==> config.mk <==
export PLATFORM = ihp-sg13g2
export DESIGN_NAME = mac_feeder_flat
export DESIGN_NICKNAME = d
export VERILOG_FILES = /design/src/rtl/mac_feeder_pkg.sv /design/src/rtl/mac_feeder_if.sv /design/src/rtl/mac_feeder_fifo.sv /design/src/rtl/mac_feeder.sv /design/src/flat_wrapper.sv
export SDC_FILE = /design/constraint.sdc
export NUM_CORES = 1
export LEC_CHECK = 0
export ABC_AREA = 1
export BUFFER_PORTS_ARGS = -buffer_cell sg13g2_buf_2
export CORE_AREA = 18 18 107 145
export CTS_CLUSTER_DIAMETER = 60
export DETAILED_ROUTE_END_ITERATION = 8
export DIE_AREA = 0 0 125 163
export PLACE_DENSITY = 0.74
export SLEW_MARGIN = 20
export SYNTH_ARGS = -nofsm -noshare
export SYNTH_HDL_FRONTEND = slang
export SYNTH_SLANG_ARGS = --single-unit
==> constraint.sdc <==
create_clock -name clk -period 3.7 [get_ports clk]
set_input_delay 0.185 -clock clk [delete_from_list [all_inputs] [get_ports clk]]
set_output_delay 0.185 -clock clk [all_outputs]
set_load 0.01 [all_outputs]
==> src/rtl/mac_feeder_pkg.sv <==
// Shared definitions for the MAC operand feeder: operand/accumulator widths,
// FSM state encodings and the operand-pair record.
package mac_feeder_pkg;

    localparam int unsigned OP_W  = 2;
    localparam int unsigned ACC_W = 8;

    typedef enum logic [1:0] {
        IDLE  = 2'd0,
        CLEAR = 2'd1,
        RUN   = 2'd2,
        DONE  = 2'd3
    } state_e;

    typedef struct packed {
        logic [OP_W-1:0] a;
        logic [OP_W-1:0] b;
    } pair_t;

    function automatic logic [ACC_W-1:0] pair_product(input logic [OP_W-1:0] a,
                                                     input logic [OP_W-1:0] b);
        return ACC_W'(a) * ACC_W'(b);
    endfunction

endpackage

==> src/rtl/mac_feeder_if.sv <==
// Operand-pair push bus into the feeder: valid/ready handshake plus A/B operands.
interface mac_feeder_if;

    logic                             in_valid;
    logic                             in_ready;
    logic [mac_feeder_pkg::OP_W-1:0] in_A;
    logic [mac_feeder_pkg::OP_W-1:0] in_B;

    modport master (
        output in_valid,
        output in_A,
        output in_B,
        input  in_ready
    );

    modport slave (
        input  in_valid,
        input  in_A,
        input  in_B,
        output in_ready
    );

endinterface

==> src/rtl/mac_feeder_fifo.sv <==
// Synchronous operand-pair FIFO with wrap-around pointers and an occupancy count.
// Pushes are dropped when full; pops are ignored when empty.
module mac_feeder_fifo
    import mac_feeder_pkg::*;
#(
    parameter int unsigned DEPTH = 8,
    parameter int unsigned CNT_W = 4
) (
    input  logic             clk,
    input  logic             Reset,
    input  logic             push_i,
    input  logic             pop_i,
    input  pair_t            wr_data_i,
    output pair_t            rd_data_o,
    output logic             full_o,
    output logic [CNT_W-1:0] level_o
);

    localparam int unsigned      PTR_W    = (DEPTH > 1) ? $clog2(DEPTH) : 1;
    localparam logic [CNT_W-1:0] FULL_LVL = CNT_W'(DEPTH);
    localparam logic [PTR_W-1:0] LAST_PTR = PTR_W'(DEPTH - 1);

    pair_t            mem_q [DEPTH];
    pair_t            mem_d [DEPTH];
    logic [PTR_W-1:0] wr_ptr_q, wr_ptr_d;
    logic [PTR_W-1:0] rd_ptr_q, rd_ptr_d;
    logic [CNT_W-1:0] level_q, level_d;
    logic             push_ok;
    logic             pop_ok;

    assign full_o    = (level_q == FULL_LVL);
    assign push_ok   = push_i & ~full_o;
    assign pop_ok    = pop_i & (level_q != '0);
    assign rd_data_o = mem_q[rd_ptr_q];
    assign level_o   = level_q;

    always_comb begin
        mem_d    = mem_q;
        wr_ptr_d = wr_ptr_q;
        rd_ptr_d = rd_ptr_q;
        level_d  = level_q;
        if (push_ok) begin
            mem_d[wr_ptr_q] = wr_data_i;
            wr_ptr_d        = (wr_ptr_q == LAST_PTR) ? '0 : wr_ptr_q + PTR_W'(1);
        end
        if (pop_ok) begin
            rd_ptr_d = (rd_ptr_q == LAST_PTR) ? '0 : rd_ptr_q + PTR_W'(1);
        end
        if (push_ok && !pop_ok) begin
            level_d = level_q + CNT_W'(1);
        end else if (!push_ok && pop_ok) begin
            level_d = level_q - CNT_W'(1);
        end
    end

    always_ff @(posedge clk or posedge Reset) begin
        if (Reset) begin
            for (int unsigned i = 0; i < DEPTH; i++) begin
                mem_q[i] <= '0;
            end
            wr_ptr_q <= '0;
            rd_ptr_q <= '0;
            level_q  <= '0;
        end else begin
            mem_q    <= mem_d;
            wr_ptr_q <= wr_ptr_d;
            rd_ptr_q <= rd_ptr_d;
            level_q  <= level_d;
        end
    end

endmodule

==> src/rtl/mac_feeder.sv <==
// Operand sequencer for the 2-bit MAC: buffers pairs, clears the MAC and streams a job.
// Optional MAC_FEEDER_SHADOW_EN adds exp_sum, a shadow of the expected MAC result.
module mac_feeder
    import mac_feeder_pkg::*;
#(
    parameter int unsigned DEPTH = 8,
    parameter int unsigned CNT_W = 4
) (
    input  logic             clk,
    input  logic             Reset,
    mac_feeder_if.slave      in_bus,
    input  logic             start,
    output logic [OP_W-1:0]  A,
    output logic [OP_W-1:0]  B,
    output logic             y,
    output logic             nClr,
    output logic             busy,
    output logic             done,
    output logic [CNT_W-1:0] level
`ifdef MAC_FEEDER_SHADOW_EN
    ,
    output logic [ACC_W-1:0] exp_sum
`endif
);

    state_e           state_q, state_d;
    logic [CNT_W-1:0] rem_q, rem_d;
    logic [OP_W-1:0]  a_q, a_d;
    logic [OP_W-1:0]  b_q, b_d;
    logic             y_req_q, y_req_d;
    logic             nclr_q, nclr_d;
    logic             busy_q, busy_d;
    logic             done_q, done_d;
    logic             y_q, y_d;
    logic             pop;
    logic             fifo_full;
    pair_t            head;
    pair_t            wr_pair;

    assign wr_pair.a       = in_bus.in_A;
    assign wr_pair.b       = in_bus.in_B;
    assign in_bus.in_ready = ~fifo_full;

    mac_feeder_fifo #(
        .DEPTH (DEPTH),
        .CNT_W (CNT_W)
    ) u_fifo (
        .clk       (clk),
        .Reset     (Reset),
        .push_i    (in_bus.in_valid),
        .pop_i     (pop),
        .wr_data_i (wr_pair),
        .rd_data_o (head),
        .full_o    (fifo_full),
        .level_o   (level)
    );

    // Outputs are registered with the state they belong to, so each branch
    // sets the values for the state being entered.
    always_comb begin
        state_d = state_q;
        rem_d   = rem_q;
        a_d     = a_q;
        b_d     = b_q;
        y_req_d = 1'b0;
        nclr_d  = 1'b1;
        busy_d  = busy_q;
        done_d  = 1'b0;
        pop     = 1'b0;
        unique case (state_q)
            IDLE: begin
                busy_d = 1'b0;
                if (start) begin
                    state_d = CLEAR;
                    rem_d   = level;
                    nclr_d  = 1'b0;
                    busy_d  = 1'b1;
                    a_d     = '0;
                    b_d     = '0;
                end
            end
            CLEAR, RUN: begin
                if (rem_q != '0) begin
                    state_d = RUN;
                    pop     = 1'b1;
                    a_d     = head.a;
                    b_d     = head.b;
                    y_req_d = 1'b1;
                    rem_d   = rem_q - CNT_W'(1);
                end else begin
                    state_d = DONE;
                    done_d  = 1'b1;
                    a_d     = '0;
                    b_d     = '0;
                end
            end
            DONE: begin
                state_d = IDLE;
                busy_d  = 1'b0;
            end
            default: state_d = IDLE;
        endcase
    end

    always_ff @(posedge clk or posedge Reset) begin
        if (Reset) begin
            state_q <= IDLE;
            rem_q   <= '0;
            a_q     <= '0;
            b_q     <= '0;
            y_req_q <= 1'b0;
            nclr_q  <= 1'b0;
            busy_q  <= 1'b0;
            done_q  <= 1'b0;
        end else begin
            state_q <= state_d;
            rem_q   <= rem_d;
            a_q     <= a_d;
            b_q     <= b_d;
            y_req_q <= y_req_d;
            nclr_q  <= nclr_d;
            busy_q  <= busy_d;
            done_q  <= done_d;
        end
    end

    // Falling-edge relaunch keeps y constant while clk is high (MAC gates clk&y).
    assign y_d = y_req_q;

    always_ff @(negedge clk or posedge Reset) begin
        if (Reset) begin
            y_q <= 1'b0;
        end else begin
            y_q <= y_d;
        end
    end

    assign A    = a_q;
    assign B    = b_q;
    assign y    = y_q;
    assign nClr = nclr_q;
    assign busy = busy_q;
    assign done = done_q;

`ifdef MAC_FEEDER_SHADOW_EN
    logic [ACC_W-1:0] exp_q, exp_d;

    always_comb begin
        exp_d = exp_q;
        if (state_q == CLEAR) begin
            exp_d = '0;
        end else if (y_req_q) begin
            exp_d = exp_q + pair_product(a_q, b_q);
        end
    end

    always_ff @(posedge clk or posedge Reset) begin
        if (Reset) begin
            exp_q <= '0;
        end else begin
            exp_q <= exp_d;
        end
    end

    assign exp_sum = exp_q;
`endif

endmodule

==> src/flat_wrapper.sv <==
// flat-port wrapper written by rule: the top's interface ports become plain ports
module mac_feeder_flat import mac_feeder_pkg::*;
#(
    parameter int unsigned DEPTH = 8,
    parameter int unsigned CNT_W = 4
)
  (clk, Reset, start, A, B, y, nClr, busy, done, level, in_bus_in_valid, in_bus_in_A, in_bus_in_B, in_bus_in_ready);
  mac_feeder_if in_bus_i ();
  input  logic clk;
  input  logic Reset;
  input  logic start;
  output logic [OP_W-1:0] A;
  output logic [OP_W-1:0] B;
  output logic y;
  output logic nClr;
  output logic busy;
  output logic done;
  output logic [CNT_W-1:0] level;
  input wire logic [$bits(in_bus_i.in_valid)-1:0] in_bus_in_valid;
  input wire logic [$bits(in_bus_i.in_A)-1:0] in_bus_in_A;
  input wire logic [$bits(in_bus_i.in_B)-1:0] in_bus_in_B;
  output wire logic [$bits(in_bus_i.in_ready)-1:0] in_bus_in_ready;
  assign in_bus_i.in_valid = in_bus_in_valid;
  assign in_bus_i.in_A = in_bus_in_A;
  assign in_bus_i.in_B = in_bus_in_B;
  assign in_bus_in_ready = in_bus_i.in_ready;
  mac_feeder #(.DEPTH(DEPTH), .CNT_W(CNT_W)) u_core (.clk(clk), .Reset(Reset), .in_bus(in_bus_i), .start(start), .A(A), .B(B), .y(y), .nClr(nClr), .busy(busy), .done(done), .level(level));
endmodule
## After elaboration in Yosys (flattened, before gate mapping)

Cells that the tools add are included.

| word-level totals | value |
|---|---|
| flip-flop bits (word level) | 57 |
| bits in latches | 0 |
| memory bits (writable) | 0 |
| ROM bits | 0 |
| input port bits | 8 |
| output and inout bits | 13 |
| logic and storage cells | 92 |
| memories kept | 0 |

| operators by class | value |
|---|---|
| add/subtract/negate cells | 5 |
| multiply operators | 0 |
| div/mod/pow operators | 0 |
| order comparisons | 3 |
| equal/unequal tests | 8 |
| shifts and indexed selects | 0 |
| multiplexer cells | 29 |
| bitwise logic cells | 5 |
| reductions and logical operators | 14 |

Operator list:

| kind | count |
|---|---|
| bitwise mux 32 bit | 1 |
| 2-to-1 mux 4 bit | 7 |
| binary-select mux 4 bit (select 3 bit) | 1 |
| demux 4 bit (select 3 bit) | 1 |
| greater-or-equal comparator 4 bit, second input constant | 2 |
| 2-to-1 mux 1 bit | 8 |
| 2-to-1 mux 2 bit | 4 |
| inverter 3 -> 4 bit | 2 |
| case mux 2 bit (2 select lines) | 2 |
| case mux 4 bit (2 select lines) | 1 |
| nonzero test 4 bit | 2 |
| subtractor 4 x 1 -> 4 bit, second input constant | 2 |
| adder 3 x 1 -> 3 bit, second input constant | 2 |
| equality test 3 bit, second input constant | 2 |
| 2-to-1 mux 3 bit | 2 |
| case mux 2 bit (3 select lines) | 1 |
| nonzero test 2 bit | 3 |
| adder 4 x 1 -> 4 bit, second input constant | 1 |
| equality test 2 bit, second input constant | 2 |
| equality test 4 bit, second input constant | 1 |
| less-than comparator 4 x 1 -> 1 bit, second input constant | 1 |
| logical AND 1 bit | 3 |
| AND reduction 3 bit | 1 |
| bitwise AND 1 bit | 2 |
| other kinds (9) | 10 |

## Depth between registers and ports, before layout

Gate-level depths: netlist (run 1).

| logic depth | value |
|---|---|
| depth after elaboration | 7 |
| depth in mapped cells | 12 |
| gate-level depth less buffers | 10 |

## Cells and area by module

Synthesis (run 1) repeated with hierarchy kept, for this count alone.

| unflattened totals | value |
|---|---|
| cell total of the unflattened synthesis | 286 |
| area total of the unflattened synthesis | 4842.4 um2 |

By module, submodules not included:

| module | times used | cells an instance | area an instance (um2) | sequential area each (um2) |
|---|---|---|---|---|
| mac_feeder_fifo | 1 | 215 | 3648.6 | 2057.5 |
| mac_feeder | 1 | 71 | 1193.9 | 734.8 |

==> metrics.cfg, run 1 <==
[synth]
synth.top_cell.area_share_pct=57.49
synth-seq-area-share_pct=57.49
synth_comb_area_leader=simple AND/OR/NAND/NOR gates
synth_ff_type=dfrbpq_1
ys_ff_latch=57
synth_nets=273
synthesis.instances=265
synthXorXnorAreaFrac_pct=2.092
yosys.area_share.simple_pct=15.69
yosys.cell_types.count=27
yosysWarnings=1
synth_area_leader_cell=dfrbpq_1
synth.avg_cell_area_um2=18.33
synth.most_common_cell=dfrbpq_1
synth_common_cells=57 x dfrbpq_1, 34 x inv_1, 31 x nand2_1
synth.area.mux_share_pct=8.966
netlist_area_um2=4857
synth_compound_area_share_pct=10.38
synth_area_leaders=dfrbpq_1 57%, mux2_1 9.0%, o21ai_1 5.4%

[sta]
clock-skew-final_ns=0.008278
rsz0062_at_grt=no
relSlewSlack_pct=86.66
drv_fanout=1
setup_viol=0
hold_slack_ns=0.03606
hold_viol=0
worst-slew-pin-transition_ns=0.3344
setup_ws_ns=1.109
tns_ns=0
slew_violations=0

[placed_design]
post-place-ws_ns=1.242
gp_congestion=0.4565
io_buffers=20
dp_hpwl_um=5706
place_inst=295

[floorplanning]
tapcell.inserted=0
start_util_pct=44.09
core_area_um2=11020
ios=21
die_w_um=125
die-area_um2=20380
fp.dieH_um=163
num_rows=33

[detailed_routing]
vias=1979
vias_per_cell=6.204
drtIter0Drc=105
wl_um=7655
first_pass_iters=4
drtAntennaViolNets=0
drc=0
wl_per_cell_um=24.00

[power_and_ir_drop]
power_density_nw_per_um2=472.1
leakage_nw=378.8
fin_total_pwr_mw=2.604
peakVddDrop_mv=4.606

[clocking]
htree_num_levels=4
root_buffer=buf_4
path_clk_slew_ns=0.03
cts_setup_buffers=0
cts.sinks=57
cts_made_buffers=17
ctsHoldBuffers=0
insertion_delay_ns=0.32
post_cts_resized=0
clockBufferDepth=2
cts_tree=done

[final_layout]
layout-drive-gt1-share_pct=18.81
fin_nets=322
layout.cells.non_filler=319
antenna_cells=0
area_growth_pct=13.56

[min_path]
hold_path_startpoint=start
hold_path_class=in -> reg
holdPathStages=2
min_to=u_core.nClr$_DFF_PP0_

[worst_setup_path]
criticalPathCategory=reg -> out
reg2reg_slack_ns=1.56
start_kind=flip-flop
path_cells=buf_2
r2r_start=u_core.y_d$_DFF_PP0_
worstRegToRegCells=0
r2r_end=u_core.y$_DFF_NP0_
critPathSlowestCell=dfrbpq_1
max_stage_delay_ns=0.16
crit_arrival_ns=2.41
worstPathRequired_ns=3.51
crit_family=flip-flops
worstSetupEndpointType=output port
path_max_fanout=1
cp_num_buf_inv=1

[global_routing]
grt_start_max_net_pins=17
grt_pass1_wl_um=12160
grt_usage_pct=5.542
antenna_found_initial=0
grt_overflow=0
grt_pass1_vias=1937

[job]
cap_violations=0

[run_status]
status=finished, violations left
violations=fanout limit

-- metrics by stage --
| stage | utilization, % | area (um^2) |
|---|---|---|
| after floorplan | - | 4857 |
| after global placement | 46.16 | 5086 |
| after detailed placement | 46.16 | 5086 |
| after CTS | 50.07 | 5516 |
| after global routing | 50.07 | 5516 |
| final | 50.07 | 5516 |
-- flip-flops by register name, indices dropped and copies added (netlist names) --
name                    cells
u_core.u_fifo.mem_q        32
u_core.rem_q                4
u_core.u_fifo.level_o       4
u_core.u_fifo.rd_ptr_q      3
u_core.u_fifo.wr_ptr_q      3
u_core.A                    2
u_core.B                    2
u_core.state_q              2
u_core.busy                 1
u_core.done                 1
u_core.nClr                 1
u_core.y                    1
u_core.y_d                  1
-- per-layer routing --
layer | wire [um] | part of all wire (%) | vias to the layer above | GRT usage, %
Metal3 | 3049 | 40 | 60 | 7.754
Metal5 | 19 | 0.25 | - | 0
Metal2 | 4337 | 57 | 879 | 15.43
Metal1 | - | - | 1035 | -
Metal4 | 249 | 3.3 | 5 | 0
-- placed cells by master, fill, tap and decap left out, drive strengths merged --
cell,n
nand4,1
inv,43
a21oi,18
nor3,10
mux2,24
nor2,11
buf,52
o21ai,29
nand2b,2
xor2,1
nand2,38
dfrbpq,57
nor2b,3
nand3,18
a22oi,5
a21o,1
xnor2,6
-- worst max-delay path by stage --
stage                         endpoint  depth (start not counted)                from  slack [ns]
floorplan           u_core.y$_DFF_NP0_                          1               Reset        0.46
global placement    u_core.y$_DFF_NP0_                          2               Reset        1.24
detailed placement  u_core.y$_DFF_NP0_                          2               Reset        1.24
CTS                                  y                          1  u_core.y$_DFF_NP0_        1.09
global route                         y                          1  u_core.y$_DFF_NP0_        1.05
finish                               y                          1  u_core.y$_DFF_NP0_        1.11
-- power breakdown --
group,switching [mW],internal (mW)
Sequential,0.132,1.26
Combinational,0.394,0.306
Clock,0.179,0.331
-- cells by family (layout without fill, tap and decap cells) --
kind of cell	Yosys count	after routing
XOR/XNOR	7	7
AO/OA/AOI/OAI	53	53
flip-flops	57	57
AND/OR/NAND/NOR	83	83
multiplexers	24	24
buffers and inverters	41	95
-- final cells by class --
| cell class | count | area, um^2 |
|---|---|---|
| fill | 615 | 5501 |
| sequential | 57 | 2792 |
| clock buffer | 17 | 391.9 |
| inverter | 35 | 194.1 |
| clock inverter | 8 | 43.55 |
| multi-input combinational | 167 | 1804 |
| timing repair buffer | 35 | 290.3 |
No activity file was read; power rests on OpenSTA's default activity.
==> run 2, diff against run 1 <==
==> constraint.sdc (replaced) <==
create_clock -name clk -period 2.6 [get_ports clk]
set_input_delay 0.13 -clock clk [delete_from_list [all_inputs] [get_ports clk]]
set_output_delay 0.13 -clock clk [all_outputs]
set_load 0.01 [all_outputs]
==> run 2 against run 1 <==
Effect of this change: the run still ends with fanout limit unresolved; cell area up 0.20%; sequential cell count unchanged; clock skew up 0.0046 ns; critical endpoint unchanged; via count down 5.0%.
==> metrics.cfg, run 2 (synthesis results as in run 1) <==
[worst_setup_path]
criticalPathCategory=reg -> out
path_cells=buf_2
worstRegToRegCells=0  ; unchanged
worstPathRequired_ns=2.47  ; -1.04 ns
worstSetupEndpointType=output port
critPathSlowestCell=dfrbpq_1
crit_arrival_ns=1.86  ; -0.55 ns
path_max_fanout=1  ; unchanged
start_kind=flip-flop
cp_num_buf_inv=1  ; unchanged
crit_family=flip-flops
crit_cells=1  ; unchanged
max_stage_delay_ns=0.17  ; about the same

[global_routing]
grt_pass1_vias=1961  ; +1.2%
grt.busiest_layer=Metal2
grt_overflow=0  ; unchanged
grt_start_max_net_pins=17  ; unchanged
grt_util_metal2_pct=15.10  ; -0.33 points
grt_use_metal4_pct=0  ; unchanged
metal3_usage_pct=7.632  ; -0.12 points
grt_pass1_wl_um=12050  ; -0.89%
grt_usage_pct=5.436  ; -0.11 points
antenna_found_initial=0  ; unchanged

[detailed_routing]
drc=0  ; unchanged
drtAntennaViolNets=0  ; unchanged
vias_per_cell=5.893  ; -5.0%
wl_um=7332  ; -4.2%
wl_per_cell_um=22.98  ; -4.2%
first_pass_iters=4  ; unchanged
vias=1880  ; -5.0%
drtIter0Drc=90  ; -14%

[placed_design]
post-place-ws_ns=0.8740  ; -0.3681 ns
dp_hpwl_um=5572  ; -2.4%
io_buffers=20  ; unchanged
gp_congestion=0.4629  ; +1.4%
place_inst=294  ; -0.34%

[power_and_ir_drop]
peakVddDrop_mv=3.358  ; -27%
fin_total_pwr_mw=3.689  ; +42%
comb_power_share_pct=26.4  ; -0.5 points
cellInternalPower_mw=2.701  ; +42%
leakage_nw=376.0  ; -0.74%
clkPwrFrac_pct=19.7  ; about the same
power_density_nw_per_um2=667.5  ; +41%
pwr-share-seq_pct=54.0  ; +0.5 points
switching_share_pct=26.77  ; -0.29 points
switchingPower_mw=0.9875  ; +40%

[sta]
relSlewSlack_pct=87.20  ; +0.53 points
setup_ws_ns=0.6092  ; -0.5000 ns
hold_viol=0  ; unchanged
worst-slew-pin-transition_ns=0.3210  ; -0.01333 ns
clock-skew-final_ns=0.01290  ; +0.004626 ns
rsz0062_at_grt=no
tns_ns=0  ; unchanged
setup_viol=0  ; unchanged
drv_fanout=1  ; unchanged
slew_violations=0  ; unchanged

[clocking]
root_buffer=buf_4
ctsHoldBuffers=1  ; +1
path_clk_slew_ns=0.03  ; about the same
cts_setup_buffers=0  ; unchanged
htree_num_levels=4  ; unchanged
cts.sinks=57  ; unchanged
insertion_delay_ns=0.33  ; about the same
post_cts_resized=0  ; unchanged
cts_made_buffers=17  ; unchanged
clockBufferDepth=2  ; unchanged
cts_tree=done

[floorplanning]
ios=21  ; unchanged
tapcell.inserted=0  ; unchanged
fp.dieH_um=163  ; unchanged
die-area_um2=20380  ; unchanged
die_w_um=125  ; unchanged
start_util_pct=44.09  ; unchanged
num_rows=33  ; unchanged
core_area_um2=11020  ; unchanged

[min_path]
holdPathStages=3  ; +1
hold_path_class=in -> reg

[final_layout]
final_common_cell=dfrbpq_1
fill_cells=617  ; +0.33%
layout.cells.non_filler=319  ; unchanged
fin_nets=322  ; unchanged
mostFrequentLayoutCells=57 x dfrbpq_1, 40 x inv_1, 31 x nand2_1, 29 x o21ai_1, 24 x mux2_1
layout-drive-gt1-share_pct=19.12  ; +0.31 points
area_growth_pct=13.78
finish.utilization_pct=50.16  ; +0.099 points
top_register=u_core.u_fifo.mem_q
largest_reg_flops=32  ; unchanged
antenna_cells=0  ; unchanged

[job]
cap_violations=0  ; unchanged

[run_status]
status=finished, violations left
violations=fanout limit

run 2: cell types whose count changed in the layout (fill, tap and decap cells not counted), sizes merged:
cell / previous run / this run
buf: 52 / 51
dlygate4sd3: 0 / 1
run 2: layer usage:
| layer | part of all wire (%) | up-vias | routed length (um) |
|---|---|---|---|
| Metal1 | - | 1030 | - |
| Metal2 | 60 | 830 | 4371 |
| Metal3 | 40 | 20 | 2898 |
| Metal4 | 0.86 | 0 | 63 |
| Metal5 | 0 | - | 0 |
run 2: area by class of cell:
class                   count  area, um^2  area share, %
clock buffers              17       391.9          7.091
clock inverters             8       43.55         0.7879
inverters                  35       196.0          3.546
multi-input cells         167        1804          32.63
flip-flops and latches     57        2792          50.53
repair buffers             35       299.4          5.417
run 2: power by group through the flow:
| stage | Combinational (mW) | Clock, mW | Sequential (mW) |
|---|---|---|---|
| after global routing | 1.10 | 0.781 | 2.03 |
| after detailed placement | 0.969 | 0.00287 | 2.01 |
| after CTS | 0.977 | 0.734 | 2.00 |
| after floorplan | 0.767 | 0.00287 | 1.96 |
| after global placement | 0.945 | 0.00287 | 1.99 |
| final | 0.972 | 0.726 | 1.99 |
run 2: stage by stage:
stage	hold WS (ns)	instance area, um^2
after floorplan	0.2294	4859
after global placement	0.2880	5080
after detailed placement	0.2924	5080
after CTS	0.01976	5527
after global routing	0.01112	5527
final	0.02767	5527
run 2: final timing paths:
check	slack, ns	from	to
setup reg to reg	0.99	u_core.y_d$_DFF_PP0_	u_core.y$_DFF_NP0_
setup / recovery	0.61	u_core.y$_DFF_NP0_	y
hold reg to reg	0.29	u_core.busy$_DFFE_PP0P_	u_core.busy$_DFFE_PP0P_
hold / removal	0.03	in_bus_in_B[1]	u_core.u_fifo.mem_q[9]$_DFFE_PP0P_
max in group asynchronous	1.20	Reset	u_core.y$_DFF_NP0_
min in group asynchronous	0.07	Reset	u_core.u_fifo.wr_ptr_q[2]$_DFFE_PP0P_
==> run 3, diff against run 2 <==
--- a/config.mk
+++ b/config.mk
@@ -11,7 +11,7 @@
 export CTS_CLUSTER_DIAMETER = 60
 export DETAILED_ROUTE_END_ITERATION = 8
 export DIE_AREA = 0 0 125 163
-export PLACE_DENSITY = 0.74
+export PLACE_DENSITY = 0.76
 export SLEW_MARGIN = 20
 export SYNTH_ARGS = -nofsm -noshare
 export SYNTH_HDL_FRONTEND = slang
==> constraint.sdc (replaced) <==
create_clock -name clk -period 1.7 [get_ports clk]
set_input_delay 0.085 -clock clk [delete_from_list [all_inputs] [get_ports clk]]
set_output_delay 0.085 -clock clk [all_outputs]
set_load 0.01 [all_outputs]
==> run 3 against run 2 <==
Effect of this change: the flow still finishes with violations (fanout limit); worst setup slack lost 0.41 ns; count of clock-buffer cells in the layout is the same; final cell count is 1.3% higher; via count grew 2.9%; sequential cell count unchanged; total power grew 53%.
==> metrics.cfg, run 3 (synthesis results as in run 1) <==
[run_status]
status=finished, violations left
violations=fanout limit

[clocking]
post_cts_resized=0  ; unchanged
cts.sinks=57  ; unchanged
htree_num_levels=4  ; unchanged
cts_setup_buffers=0  ; unchanged
root_buffer=buf_4
clockBufferDepth=2  ; unchanged
cts_tree=done
insertion_delay_ns=0.32  ; about the same
cts_made_buffers=17  ; unchanged
path_clk_slew_ns=0.03  ; about the same
ctsHoldBuffers=5  ; +4

[floorplanning]
die-area_um2=20380  ; unchanged
num_rows=33  ; unchanged
die_w_um=125  ; unchanged
fp.dieH_um=163  ; unchanged
tapcell.inserted=0  ; unchanged
core_area_um2=11020  ; unchanged
ios=21  ; unchanged
start_util_pct=44.09  ; unchanged

[worst_setup_path]
cp_num_buf_inv=1  ; unchanged
max_stage_delay_ns=0.17  ; about the same
critPathSlowestCell=dfrbpq_1
criticalPathCategory=reg -> out
worstPathRequired_ns=1.62  ; -0.85 ns
path_cells=buf_2
path_max_fanout=1  ; unchanged
crit_family=flip-flops
crit_arrival_ns=1.41  ; -0.45 ns
worstSetupEndpointType=output port
start_kind=flip-flop

[placed_design]
io_buffers=20  ; unchanged
dp_hpwl_um=5617  ; +0.81%
gp_congestion=0.4586  ; -0.93%

[final_layout]
antenna_cells=0  ; unchanged
top_register=u_core.u_fifo.mem_q
final_common_cell=dfrbpq_1
largest_reg_flops=32  ; unchanged
layout-drive-gt1-share_pct=18.89  ; -0.24 points
finish.utilization_pct=50.76  ; +0.59 points
fill_cells=642  ; +4.1%
mostFrequentLayoutCells=57 x dfrbpq_1, 40 x inv_1, 31 x nand2_1, 29 x o21ai_1, 24 x mux2_1
area_growth_pct=15.13
fin_nets=326  ; +1.2%

[global_routing]
antenna_found_initial=0  ; unchanged
grt_usage_pct=5.602  ; +0.17 points
grt_pass1_wl_um=12330  ; +2.3%
grt_start_max_net_pins=17  ; unchanged
grt_overflow=0  ; unchanged
grt_pass1_vias=2065  ; +5.3%

[power_and_ir_drop]
leakage_nw=370.5  ; -1.5%
power_density_nw_per_um2=1008  ; +51%
peakVddDrop_mv=5.841  ; +74%

[detailed_routing]
drtIter0Drc=89  ; -1.1%
metal4_length_um=413  ; +560%
vias_per_cell=5.988  ; +1.6%
vias=1934  ; +2.9%
drtAntennaViolNets=0  ; unchanged
wl_um=7458  ; +1.7%
drc=0  ; unchanged
wl_per_cell_um=23.09  ; +0.46%
first_pass_iters=4  ; unchanged
wl_metal3_um=2866  ; -1.1%
metal2_length_um=4163  ; -4.8%

[sta]
worst-slew-pin-transition_ns=0.3130  ; -0.008076 ns
drv_fanout=1  ; unchanged
rsz0062_at_grt=no
setup_viol=0  ; unchanged
hold_viol=0  ; unchanged
relSlewSlack_pct=87.52  ; +0.32 points
clock-skew-final_ns=0.01011  ; -0.002795 ns
slew_violations=0  ; unchanged
tns_ns=0  ; unchanged

[min_path]
hold_path_class=in -> async

[job]
cap_violations=0  ; unchanged

-- run 3: path summary, 6_finish.rpt --
check                                                      from  slack (ns)  depth (start not counted)                                     to
max in group asynchronous                                 Reset        0.79                          2                     u_core.y$_DFF_NP0_
min in group clk                                in_bus_in_valid        0.16                          5  u_core.u_fifo.wr_ptr_q[0]$_DFFE_PP0P_
min                                                       Reset        0.03                          2    u_core.u_fifo.mem_q[21]$_DFFE_PP0P_
max                                          u_core.y$_DFF_NP0_        0.20                          1                                      y
min reg2reg                             u_core.A[0]$_DFFE_PP0P_        0.30                          2                u_core.A[0]$_DFFE_PP0P_
max reg2reg                u_core.u_fifo.level_o[0]$_DFFE_PP0P_        0.46                          9   u_core.u_fifo.level_o[3]$_DFFE_PP0P_
-- run 3: where the power goes --
group          switching (mW)  internal, mW
sequential              0.298          2.75
clock                   0.387         0.721
combinational           0.814         0.668
total                    1.50          4.14
-- run 3: routing by layer --
layer / vias to the layer above / GRT usage, % / part of all wire [%]
Metal2: 839 / 15.34 / 56
Metal3: 46 / 8.033 / 38
Metal1: 1044 / - / -
Metal5: - / 0 / 0.20
Metal4: 5 / 0 / 5.5
-- run 3: area by class of cell --
class	instances	area [um^2]	share of cell area, %
multi-input combinational	167	1804	32.25
inverter	35	196.0	3.504
clock inverter	8	43.55	0.7787
clock buffer	17	391.9	7.008
timing repair buffer	39	364.7	6.522
sequential	57	2792	49.94
-- run 3: metrics by stage --
step                      hold slack, ns  setup WS (ns)  instances  cell area (um^2)  power, mW
after floorplan                   0.1844        0.06587        265              4859      4.167
after global placement            0.2776         0.4670        294              5080      4.493
after detailed placement          0.2750         0.4701        294              5080      4.547
after CTS                        0.02029         0.1826        323              5592      5.674
after global routing            0.003769         0.1455        323              5592      5.987
final                            0.02842         0.2037        323              5592      5.634
